File: src/rtl/bin2dec_arb_pkg.sv
// Shared types and defaults for the bin2dec request arbiter.
// Provides the controller state encoding and a grant-index width helper.
package bin2dec_arb_pkg;

    localparam int DEF_NUM_REQ = 4;
    localparam int DEF_TIMEOUT = 63;

    typedef enum logic [2:0] {
        S_FLUSH   = 3'd0,
        S_IDLE    = 3'd1,
        S_LAUNCH  = 3'd2,
        S_WAIT    = 3'd3,
        S_CAPTURE = 3'd4,
        S_RELEASE = 3'd5
    } state_t;

    // Bits needed to index n requesters (never below one bit).
    function automatic int idx_w(input int n);
        return (n < 2) ? 1 : $clog2(n);
    endfunction

endpackage

File: src/rtl/rr_pick.sv
// Combinational round-robin picker: first set req bit at or after ptr.
// Ports: req_i (request vector), ptr_i (start index), idx_o, valid_o.
module rr_pick
    import bin2dec_arb_pkg::*;
#(
    parameter int N = DEF_NUM_REQ
) (
    input  logic [N-1:0]          req_i,
    input  logic [idx_w(N)-1:0]   ptr_i,
    output logic [idx_w(N)-1:0]   idx_o,
    output logic                  valid_o
);

    localparam int IW = idx_w(N);
    localparam int SW = IW + 1;

    logic [SW-1:0] sum;
    logic [IW-1:0] pos;

    always_comb begin
        idx_o   = '0;
        valid_o = 1'b0;
        sum     = '0;
        pos     = '0;
        for (int k = 0; k < N; k++) begin
            // ptr + k wrapped modulo N without a divider
            sum = {1'b0, ptr_i} + SW'(k);
            if (sum >= SW'(N)) begin
                sum = sum - SW'(N);
            end
            pos = sum[IW-1:0];
            if (!valid_o && req_i[pos]) begin
                valid_o = 1'b1;
                idx_o   = pos;
            end
        end
    end

endmodule

File: src/rtl/bin2dec_arbiter.sv
// Shares one bin2dec converter between NUM_REQ requesters, round-robin.
// Ports: clk, rst; req/req_din in, ack/res_dout/res_id/err out;
// conv_start/conv_din to converter, conv_done/conv_dout from it.
module bin2dec_arbiter
    import bin2dec_arb_pkg::*;
#(
    parameter int NUM_REQ = DEF_NUM_REQ,
    parameter int TIMEOUT = DEF_TIMEOUT
) (
    input  logic                       clk,
    input  logic                       rst,
    input  logic [NUM_REQ-1:0]         req,
    input  logic [16*NUM_REQ-1:0]      req_din,
    output logic [NUM_REQ-1:0]         ack,
    output logic [15:0]                res_dout,
    output logic [idx_w(NUM_REQ)-1:0]  res_id,
    output logic                       err,
    output logic                       conv_start,
    output logic [15:0]                conv_din,
    input  logic                       conv_done,
    input  logic [15:0]                conv_dout
);

    localparam int IW = idx_w(NUM_REQ);
    localparam int TW = $clog2(TIMEOUT + 1);

    state_t              state_q;
    logic [IW-1:0]       ptr_q;
    logic [IW-1:0]       grant_q;
    logic [TW-1:0]       tmo_q;
    logic                flush_q;
    logic [NUM_REQ-1:0]  ack_q;
    logic [15:0]         res_dout_q;
    logic [IW-1:0]       res_id_q;
    logic                err_q;
    logic                start_q;
    logic [15:0]         din_q;

    logic [IW-1:0]       pick_idx;
    logic                pick_vld;
    logic [15:0]         pick_din_d;
    logic [IW-1:0]       ptr_d;
    logic [NUM_REQ-1:0]  ack_d;
    logic                tmo_hit;

    rr_pick #(.N(NUM_REQ)) u_pick (
        .req_i   (req),
        .ptr_i   (ptr_q),
        .idx_o   (pick_idx),
        .valid_o (pick_vld)
    );

    always_comb begin
        pick_din_d = '0;
        for (int i = 0; i < NUM_REQ; i++) begin
            if (pick_idx == IW'(i)) begin
                pick_din_d = req_din[16*i +: 16];
            end
        end
    end

    always_comb begin
        ack_d          = '0;
        ack_d[grant_q] = 1'b1;
    end

    assign ptr_d   = (grant_q == IW'(NUM_REQ - 1)) ? '0 : grant_q + 1'b1;
    assign tmo_hit = (tmo_q == TW'(TIMEOUT));

    always_ff @(posedge clk) begin
        if (rst) begin
            state_q    <= S_FLUSH;
            ptr_q      <= '0;
            grant_q    <= '0;
            tmo_q      <= '0;
            flush_q    <= 1'b0;
            ack_q      <= '0;
            res_dout_q <= '0;
            res_id_q   <= '0;
            err_q      <= 1'b0;
            start_q    <= 1'b0;
            din_q      <= '0;
        end else begin
            ack_q <= '0;
            err_q <= 1'b0;
            unique case (state_q)
                S_FLUSH: begin
                    // converter has no reset: need done on two
                    // consecutive cycles so it has drained to idle
                    start_q <= 1'b0;
                    if (conv_done) begin
                        flush_q <= 1'b1;
                        if (flush_q) begin
                            flush_q <= 1'b0;
                            state_q <= S_IDLE;
                        end
                    end else begin
                        flush_q <= 1'b0;
                    end
                end
                S_IDLE: begin
                    if (pick_vld) begin
                        grant_q <= pick_idx;
                        din_q   <= pick_din_d;
                        start_q <= 1'b1;
                        tmo_q   <= '0;
                        state_q <= S_LAUNCH;
                    end
                end
                S_LAUNCH, S_WAIT: begin
                    if (state_q == S_LAUNCH && !conv_done) begin
                        tmo_q   <= '0;
                        state_q <= S_WAIT;
                    end else if (state_q == S_WAIT && conv_done) begin
                        state_q <= S_CAPTURE;
                    end else if (tmo_hit) begin
                        err_q   <= 1'b1;
                        start_q <= 1'b0;
                        ptr_q   <= ptr_d;
                        flush_q <= 1'b0;
                        state_q <= S_FLUSH;
                    end else begin
                        tmo_q <= tmo_q + 1'b1;
                    end
                end
                S_CAPTURE: begin
                    res_dout_q <= conv_dout;
                    res_id_q   <= grant_q;
                    ack_q      <= ack_d;
                    start_q    <= 1'b0;
                    ptr_q      <= ptr_d;
                    state_q    <= S_RELEASE;
                end
                S_RELEASE: begin
                    state_q <= S_IDLE;
                end
                default: begin
                    state_q <= S_FLUSH;
                end
            endcase
        end
    end

    assign ack        = ack_q;
    assign res_dout   = res_dout_q;
    assign res_id     = res_id_q;
    assign err        = err_q;
    assign conv_start = start_q;
    assign conv_din   = din_q;

endmodule

File: config.mk
export PLATFORM = ihp-sg13g2
export DESIGN_NAME = bin2dec_arbiter
export DESIGN_NICKNAME = d
export VERILOG_FILES = /design/src/rtl/bin2dec_arb_pkg.sv /design/src/rtl/rr_pick.sv /design/src/rtl/bin2dec_arbiter.sv
export SDC_FILE = /design/constraint.sdc
export NUM_CORES = 1
export LEC_CHECK = 0
export BUFFER_PORTS_ARGS = -buffer_cell sg13g2_buf_2
export CORE_MARGIN = 22
export CORE_UTILIZATION = 50
export DETAILED_ROUTE_END_ITERATION = 6
export HOLD_SLACK_MARGIN = 0.15
export PLACE_DENSITY = 0.79
export SYNTH_ARGS = -nofsm -noshare
export SYNTH_HDL_FRONTEND = slang
export SYNTH_SLANG_ARGS = --single-unit
File: constraint.sdc
create_clock -name clk -period 1.9 [get_ports clk]
set_clock_uncertainty 0.2 [all_clocks]
set_input_delay 0.19 -clock clk [delete_from_list [all_inputs] [get_ports clk]]
set_output_delay 0.19 -clock clk [all_outputs]
set_load 0.05 [all_outputs]
# Word-level counts from Yosys, hierarchy flattened

Index checks and enable logic that the tools add are counted.

Output and inout port bits: 40
Flip-flop bits (word level): 54
Word-level logic and storage cells: 129

Magnitude comparators: 10
Reduce and logical (&&, ||, !) cells: 26
Eq/ne operators: 19
Mux-type cells: 52
$add $sub $neg: 9
Bitwise operators: 2

Operators by type and width:

| kind                                                        | number |
|---|---|
| 2-to-1 mux 16 bit                                           | 4 |
| 2-to-1 mux 2 bit                                            | 12 |
| 2-to-1 mux 6 bit                                            | 4 |
| 2-to-1 mux 3 bit                                            | 6 |
| 2-to-1 mux 1 bit                                            | 16 |
| AND reduction 4 bit                                         | 4 |
| less-than comparator 2 x 3 -> 1 bit (second input constant) | 5 |
| one-hot mux 3 bit (5 select lines)                          | 1 |
| != test 2 bit (second input constant)                       | 6 |
| one-hot mux 6 bit (2 select lines)                          | 1 |
| greater-or-equal comparator 3 bit (second input constant)   | 3 |
| binary-select mux 1 bit (select 2 bit)                      | 4 |
| subtractor 2 x 1 -> 2 bit (second input constant)           | 4 |
| adder 2 x 2 -> 3 bit (second input constant)                | 2 |
| adder 6 x 1 -> 6 bit (second input constant)                | 1 |
| == test 2 bit (second input constant)                       | 3 |
| == test 3 x 2 -> 1 bit (second input constant)              | 2 |
| == test 3 bit (second input constant)                       | 2 |
| == test 6 bit (second input constant)                       | 1 |
| logical AND 1 bit                                           | 6 |
| != test 3 bit (second input constant)                       | 2 |
| nonzero test 2 bit                                          | 3 |
| OR reduction 2 bit                                          | 3 |
| AND reduction 5 bit                                         | 1 |
| other kinds (18)                                            | 22 |

# Logic depth before layout (Yosys ltp)

Gate-level depths: netlist of the first run.

Depth after elaboration: 19
Gate-level depth with buffers: 8

# Hierarchy

Synthesis of the first run repeated with hierarchy kept, for this count alone.

Cells, all modules: 308
Area, all modules: 5415.9 µm²

By module, submodules not included:

| module          | cells each | area an instance (µm²) | times used |
|---|---|---|---|
| bin2dec_arbiter | 294        | 5279.9                 | 1 |
| rr_pick         | 14         | 136.1                  | 1 |

# Worst setup path before layout of the first run

OpenSTA, ideal clock, no wires.

Kind: register to register
From: register state_q[0]
To: register tmo_q[2]
Cell stages (with the launch flop): 8
Arrival: 925 ps
Buffers on the path: 2
Path slack: 650 ps
Cell sequence: dfrbpq_1 > buf_8 > and2_1 > a221oi_1 > nand4_1 > buf_4 > or4_1 > a21oi_2

Cells in the longest elaborated chain, start to end: 4
Elaborated cells between the ends (all ways): 13

RTL lines:

| element                                                                                           | RTL line                                                              | RTL |
|---|---|---|
| from (decl)                                                                                       | bin2dec_arbiter.sv:27                                                 | `state_t state_q;` |
| from (signal assigned)                                                                            | bin2dec_arbiter.sv:72                                                 | `state_q <= S_FLUSH;` |
| from (signal assigned)                                                                            | bin2dec_arbiter.sv:95                                                 | `state_q <= S_IDLE;` |
| from (signal assigned)                                                                            | bin2dec_arbiter.sv:107                                                | `state_q <= S_LAUNCH;` |
| == test 3 x 2 -> 1 bit, on equally long branches                                                  | bin2dec_arbiter.sv:86, bin2dec_arbiter.sv:111, bin2dec_arbiter.sv:114 |  |
| OR reduction 2 bit, or another cell as far along                                                  | bin2dec_arbiter.sv:86                                                 | `unique case (state_q)` |
| != test 3 bit (no source line), or another cell as far along                                      | --                                                                    |  |
| AND reduction 4 bit (no source line) / one-hot mux 6 bit (2 select lines) (equally long branches) | --                                                                    |  |
| to (signal assigned)                                                                              | bin2dec_arbiter.sv:123                                                | `tmo_q <= tmo_q + 1'b1;` |
| to (decl)                                                                                         | bin2dec_arbiter.sv:30                                                 | `logic [TW-1:0] tmo_q;` |

Several ways; a longest one is shown, not always the timed one.
A chain may end at the register's enable or synchronous reset.

# Worst setup path after layout of the first run

From: register ptr_q[0]
To: register din_q[15], in the netlist conv_din[15]

Cells in the longest elaborated chain, start to end: 19
Elaborated cells between the ends (all ways): 46

RTL lines:

| element                                                       | RTL line               | RTL |
|---|---|---|
| from (decl)                                                   | bin2dec_arbiter.sv:28  | `logic [IW-1:0] ptr_q;` |
| from (signal assigned)                                        | bin2dec_arbiter.sv:119 | `ptr_q <= ptr_d;` |
| from (signal assigned)                                        | bin2dec_arbiter.sv:131 | `ptr_q <= ptr_d;` |
| branches (longest 19 deep; another with adder 2 x 1 -> 3 bit) | --                     |  |
| to (signal assigned)                                          | bin2dec_arbiter.sv:104 | `din_q <= pick_din_d;` |
| to (decl)                                                     | bin2dec_arbiter.sv:37  | `logic [15:0] din_q;` |

Parallel ways; which one is timed is not known. The select of a mux whose other input is x is not followed.

==> impl_metrics.env, run 1 <==
export IMPL_outcome="complete, but fails checks"
export IMPL_violations="negative setup slack"
export IMPL_synthCells=410
export IMPL_syn_area_sq_mm=0.006018
export IMPL_hold_viol_final=0
export IMPL_gr_total_overflow=0
export IMPL_num_vias=4849
export IMPL_cp_num_buf_inv=3
export IMPL_routed_wl_metal3_microns=7795
export IMPL_setup_viol=3
export IMPL_coreArea_sq_mm=0.01158
export IMPL_rows=28
export IMPL_drtPass1Iterations=5
export IMPL_clkPwrFrac=0.123
export IMPL_critical_path_top_delay_family="buffers and inverters"
export IMPL_antenna_found_initial=0
export IMPL_synth_top_cell_by_area="dfrbpq_1"
export IMPL_cp_required_ps=1800
export IMPL_p_leak_nw=224.5
export IMPL_setup_worst_path_class="reg2reg"
export IMPL_final_period_utilization=1.013
export IMPL_cp_end_kind="register"
export IMPL_ant_nets=0
export IMPL_hp_class="reg2reg"
export IMPL_dp_cells=598
export IMPL_tightest_slew_ps=296.0
export IMPL_slew_headroom=0.8819
export IMPL_hpwlAfterDp_microns=12640
export IMPL_wire_per_inst_microns=30.85
export IMPL_drc=0
export IMPL_synthTopCellsByArea="dfrbpq_1, a21oi_1, o21ai_1, nand2_1, a221oi_1"
export IMPL_p_int_w=0.002433
export IMPL_h_tree_depth=3
export IMPL_slew_violations=0
export IMPL_clk_pin_slew_ps=50
export IMPL_min_period_ps=1924
export IMPL_dieArea_sq_mm=0.02363
export IMPL_start_util=0.5196
export IMPL_fillCellCount=379
export IMPL_p_per_area_mw_per_mm2=358.2
export IMPL_synth_warnings=1
export IMPL_insertion_delay_ps=230
export IMPL_nets=821
export IMPL_p_switching_w=0.0009862
export IMPL_critPathMaxFanout=8
export IMPL_fp_dieH_microns=153.7
export IMPL_drv_fanout=0
export IMPL_ys_seq_area_frac=0.4396
export IMPL_clock_sinks=54
export IMPL_area_delta_synth_final_pct=58.61
export IMPL_finalWorstSetupSlack_ps=-23.98
export IMPL_io_buffers=126
export IMPL_syn_avg_cell_area_sq_um=14.68
export IMPL_synth_top_area_frac=0.4396
export IMPL_layout_drive_gt1_share=0.2139
export IMPL_diodes=0
export IMPL_arrival_ps=1820
export IMPL_switching_share=0.2884
export IMPL_place_congestion=0.5788
export IMPL_n_tap_cell=0
export IMPL_seq_area_sq_mm=0.002651
export IMPL_multi_input_area_sq_mm=0.002789
export IMPL_ys_ff_latch=54
export IMPL_max_freq_mhz=519.8
export IMPL_metal2_length_microns=10800
export IMPL_path_common_cell="buf_2"
export IMPL_grt_max_degree=9
export IMPL_vias_per_cell=6.606
export IMPL_ys_flop_type="dfrbpq_1"
export IMPL_ys_types=33
export IMPL_critPathSlowestCell="dlygate4sd3_1"
export IMPL_p_seq_frac=0.526
export IMPL_grt_use_total=0.1184
export IMPL_cts_tree="built"
export IMPL_vdd_drop_max_uv=4061
export IMPL_grt_pass1_wl_microns=31070
export IMPL_cts_buffers=9
export IMPL_wl_metal4_microns=3863
export IMPL_clk_path_buf_depth=2
export IMPL_grt_pass1_vias=4286
export IMPL_pin_count=127
export IMPL_drt_total_wl_microns=22650
export IMPL_drv_cap=0
export IMPL_drtIter0Drc=581
export IMPL_start_kind="register"
export IMPL_dp_slack_ps=336.6
export IMPL_die_w_microns=153.7
export IMPL_clockRootBuffer="buf_4"
export IMPL_layout_cells_non_filler=734
export IMPL_cp_cell_sequence="and2_1, a22oi_1, buf_2, buf_2, and3_1, o21ai_1, dlygate4sd3_1, a21oi_1"
export IMPL_max_stage_delay_ps=420
export IMPL_comb_power_share=0.351
-- tightest hold or removal path, delay by kind of cell (launching register included) --
family,cells,cell delay [ps]
AO/OA/AOI/OAI,2,130
flip-flops,1,190
-- power by group through the flow --
stage	clock network [W]	registers (W)	logic, W
detailed placement	0	0.00182	0.000816
CTS	0.000429	0.00179	0.00105
finish	0.000419	0.00180	0.00120
floorplan	0	0.00199	0.000398
global placement	0	0.00181	0.000797
global route	0.000465	0.00181	0.00126
-- layout by cell type (no fill, tap or decap), types with 3 or more instances in the layout --
cell type,n
and3_1,22
nand2_1,46
nand3_1,7
dlygate4sd3_1,107
o21ai_1,43
nor2b_1,6
dfrbpq_1,51
tiehi,54
buf_4,11
dfrbpq_2,3
nor3_1,14
nand4_1,4
buf_1,47
buf_2,135
inv_1,38
nor4_1,5
a21oi_1,65
nor2_1,17
nand2b_1,7
mux2_1,3
and2_1,7
a221oi_1,22
-- timing repair --
| item | in CTS | in global routing |
|---|---|---|
| hold buffers | 107 | 0 |
| endpoints found under the hold margin | 46 | 0 |
| setup buffers | 0 | 19 |
| endpoints found under the setup margin | 0 | 16 |
| resized for setup | 0 | 14 |
-- metrics by stage --
stage | util | power (W) | TNS (ps) | hold WS (ps) | instance area (sq um)
after floorplan | - | 0.002388 | 0 | 79.19 | 6403
after global placement | 0.6451 | 0.002609 | 0 | 86.28 | 7472
after detailed placement | 0.6451 | 0.002634 | 0 | 89.41 | 7472
after CTS | 0.8081 | 0.003269 | 0 | 150.1 | 9360
after global routing | 0.8241 | 0.003528 | -402.5 | 174.4 | 9546
final | 0.8241 | 0.003419 | -56.14 | 148.2 | 9546
-- final cells by class --
type,instances,share of cell area
repair buffers,292,0.3526
multi-input cells,286,0.2921
flip-flops and latches,54,0.2777
tie cells,54,0.04106
inverters,37,0.02167
clock buffers,9,0.01369
clock inverters,2,0.001140
-- metal layers --
metal	vias to the layer above	share of wire	track usage
Metal1	2071	-	-
Metal2	2200	0.48	0.3259
Metal3	550	0.34	0.1490
Metal4	28	0.17	0.02371
Metal5	-	0.0081	0
-- path summary, 6_finish.rpt --
kind	slack, ps	endpoint	cells after the start	startpoint
max	-20	conv_din[15]$_SDFFE_PP0P_	8	ptr_q[0]$_SDFFE_PP0P_
min	150	conv_din[0]$_SDFFE_PP0P_	2	conv_din[0]$_SDFFE_PP0P_
max reg2reg	-20	conv_din[15]$_SDFFE_PP0P_	8	ptr_q[0]$_SDFFE_PP0P_
min reg2reg	150	conv_din[0]$_SDFFE_PP0P_	2	conv_din[0]$_SDFFE_PP0P_
-- state kept, by name (all words and copies together) (netlist names), 2 cells and up --
register and flops:
grant_q 2, tmo_q 6, res_id 2, ack 4, conv_din 16, state_q 3, ptr_q 2, res_dout 16
-- synth_stat cells, drive strengths merged (6+ instances only) --
master and instances:
a21oi 67, a221oi 22, and2 8, and3 22, buf 32, dfrbpq 54, inv 37, nand2 46
nand2b 7, nand3 7, nor2 19, nor2b 6, nor3 15, o21ai 43
-- logic make-up after synthesis --
kind of cell,after synthesis,share of synthesized area
buffers and inverters,69,0.09738
and+or+nand+nor,145,0.2204
DFF,54,0.4396
other,1,0.001206
xor gates and xnor gates,2,0.004824
muxes,3,0.009044
AOI/OAI and AO/OA,136,0.2276
No activity file was read; power rests on OpenSTA's default activity.
==> inputs of run 2 (changes only) <==
Settings changed: REMOVE_ABC_BUFFERS set to 1, SLEW_MARGIN set to 20.
==> run 2 against run 1 <==
Compared with the run above:
- the run now ends clean
- clock power increased by 4%
- non-clock buffer count increased by 2
- sequential power is essentially flat
- design area increased by 0.30%
- highest routed layer unchanged
- via count is 7.3% lower
==> impl_metrics.env, run 2 (synthesis gave the netlist of run 1 again) <==
export IMPL_gr_total_overflow=0
export IMPL_metal2_usage=0.2976
export IMPL_critPathSlowestCell="dlygate4sd3_1"
export IMPL_setup_viol=0
export IMPL_dp_cells=598
export IMPL_cp_num_buf_inv=3
export IMPL_clk_path_buf_depth=2
export IMPL_p_leak_nw=223.3
export IMPL_drc=0
export IMPL_final_cell_mix="buf_2, dlygate4sd3_1, a21oi_1"
export IMPL_slew_violations=0
export IMPL_nets=823
export IMPL_max_freq_mhz=536.0
export IMPL_start_util=0.5196
export IMPL_cts_tree="built"
export IMPL_insertion_delay_ps=240
export IMPL_grt_pass1_vias=4063
export IMPL_hp_class="reg2reg"
export IMPL_h_tree_depth=3
export IMPL_drv_fanout=0
export IMPL_rows=28
export IMPL_antenna_found_initial=0
export IMPL_hpwlAfterDp_microns=12010
export IMPL_grt_use_total=0.1074
export IMPL_place_congestion=0.6091
export IMPL_tns_ps=0
export IMPL_layout_drive_gt1_share=0.2106
export IMPL_grt_max_degree=9
export IMPL_metal4_usage=0.002721
export IMPL_setup_worst_path_class="reg2reg"
export IMPL_timing_hold_ws_ps=157.6
export IMPL_clockRootBuffer="buf_4"
export IMPL_vias_per_cell=6.106
export IMPL_pin_count=127
export IMPL_vdd_drop_max_uv=5748
export IMPL_drtIter0Drc=470
export IMPL_ant_nets=0
export IMPL_final_common_cell="buf_2"
export IMPL_layout_cells_non_filler=736
export IMPL_io_buffers=126
export IMPL_clk_pin_slew_ps=50
export IMPL_slew_headroom=0.8371
export IMPL_drv_cap=0
export IMPL_p_per_area_mw_per_mm2=355.5
export IMPL_num_vias=4494
export IMPL_cp_cell_sequence="inv_4, o21ai_1, a221oi_1, a221oi_1, dlygate4sd3_1, a21oi_1, dlygate4sd3_1"
export IMPL_diodes=0
export IMPL_critPathMaxFanout=6
export IMPL_dieArea_sq_mm=0.02363
export IMPL_critical_path_top_delay_family="buffers and inverters"
export IMPL_tightest_slew_ps=408.6
export IMPL_die_w_microns=153.7
export IMPL_outcome="complete, no violations"
export IMPL_hold_viol_final=0
export IMPL_cts_buffers=9
export IMPL_final_period_utilization=0.9819
export IMPL_max_stage_delay_ps=410
export IMPL_grt_busiest_layer="Metal2"
export IMPL_arrival_ps=1790
export IMPL_min_period_ps=1866
export IMPL_cp_end_kind="register"
export IMPL_wire_per_inst_microns=27.10
export IMPL_start_kind="register"
export IMPL_cp_required_ps=1830
export IMPL_drt_total_wl_microns=19940
export IMPL_n_tap_cell=0
export IMPL_fp_dieH_microns=153.7
export IMPL_use_metal3=0.1480
export IMPL_fillCellCount=381
export IMPL_drtPass1Iterations=4
export IMPL_coreArea_sq_mm=0.01158
export IMPL_grt_pass1_wl_microns=28700
export IMPL_clock_sinks=54
export IMPL_area_delta_synth_final_pct=59.09
==> run 2: changes by cell type in the layout (fill, tap and decap cells not counted), sizes merged <==
cell and delta:
dlygate4sd3 +5, buf -3
==> run 2: final timing paths <==
path	start	endpoint	slack [ps]	cells after the start
min	tmo_q[1]$_SDFFE_PP0P_	tmo_q[1]$_SDFFE_PP0P_	160	2
max	ptr_q[1]$_SDFFE_PP0P_	conv_din[6]$_SDFFE_PP0P_	30	7
max reg2reg	ptr_q[1]$_SDFFE_PP0P_	conv_din[6]$_SDFFE_PP0P_	30	7
min reg2reg	tmo_q[1]$_SDFFE_PP0P_	tmo_q[1]$_SDFFE_PP0P_	160	2
==> run 2: final cells by class <==
class / instances / area [sq um] / area share
clock buffers: 9 / 130.6 / 0.01364
clock inverters: 2 / 10.89 / 0.001137
inverters: 37 / 206.8 / 0.02160
multi-input cells: 286 / 2787 / 0.2911
flip-flops and latches: 54 / 2651 / 0.2769
tie cells: 54 / 391.9 / 0.04093
repair buffers: 294 / 3397 / 0.3547
==> run 2: stage by stage <==
step | setup WS (ps) | power [W] | util | area [sq um]
global placement | 346.8 | 0.002595 | 0.6451 | 7472
CTS | 15.98 | 0.003329 | 0.8152 | 9442
global route | -23.77 | 0.003513 | 0.8266 | 9575
finish | 34.48 | 0.003404 | 0.8266 | 9575
floorplan | -109.5 | 0.002302 | - | 6024
detailed placement | 287.1 | 0.002612 | 0.6451 | 7472
==> run 2: metal layers <==
layer   part of all wire  wire, microns
Metal2              0.50          10040
Metal3              0.40           8056
Metal4             0.092           1842
Metal5           0.00020              4
==> run 2: what timing repair did <==
item	4_1_cts	5_1_grt
setup buffers	0	15
resized for setup	0	11
hold endpoints to repair	48	0
endpoints found under the setup margin	0	23
hold buffers	112	0
==> run 2: power breakdown <==
part	total [W]	internal (W)	switching, W
sequential	0.00179	0.00173	0.0000610
clock	0.000436	0.000178	0.000258
combinational	0.00118	0.000544	0.000631
total	0.00340	0.00245	0.000949
==> run 2: tightest hold or removal path, delay by kind of cell (launching register included) <==
kind               cells  cell delay, ps
DFF                    1             210
AOI/OAI and AO/OA      2             110
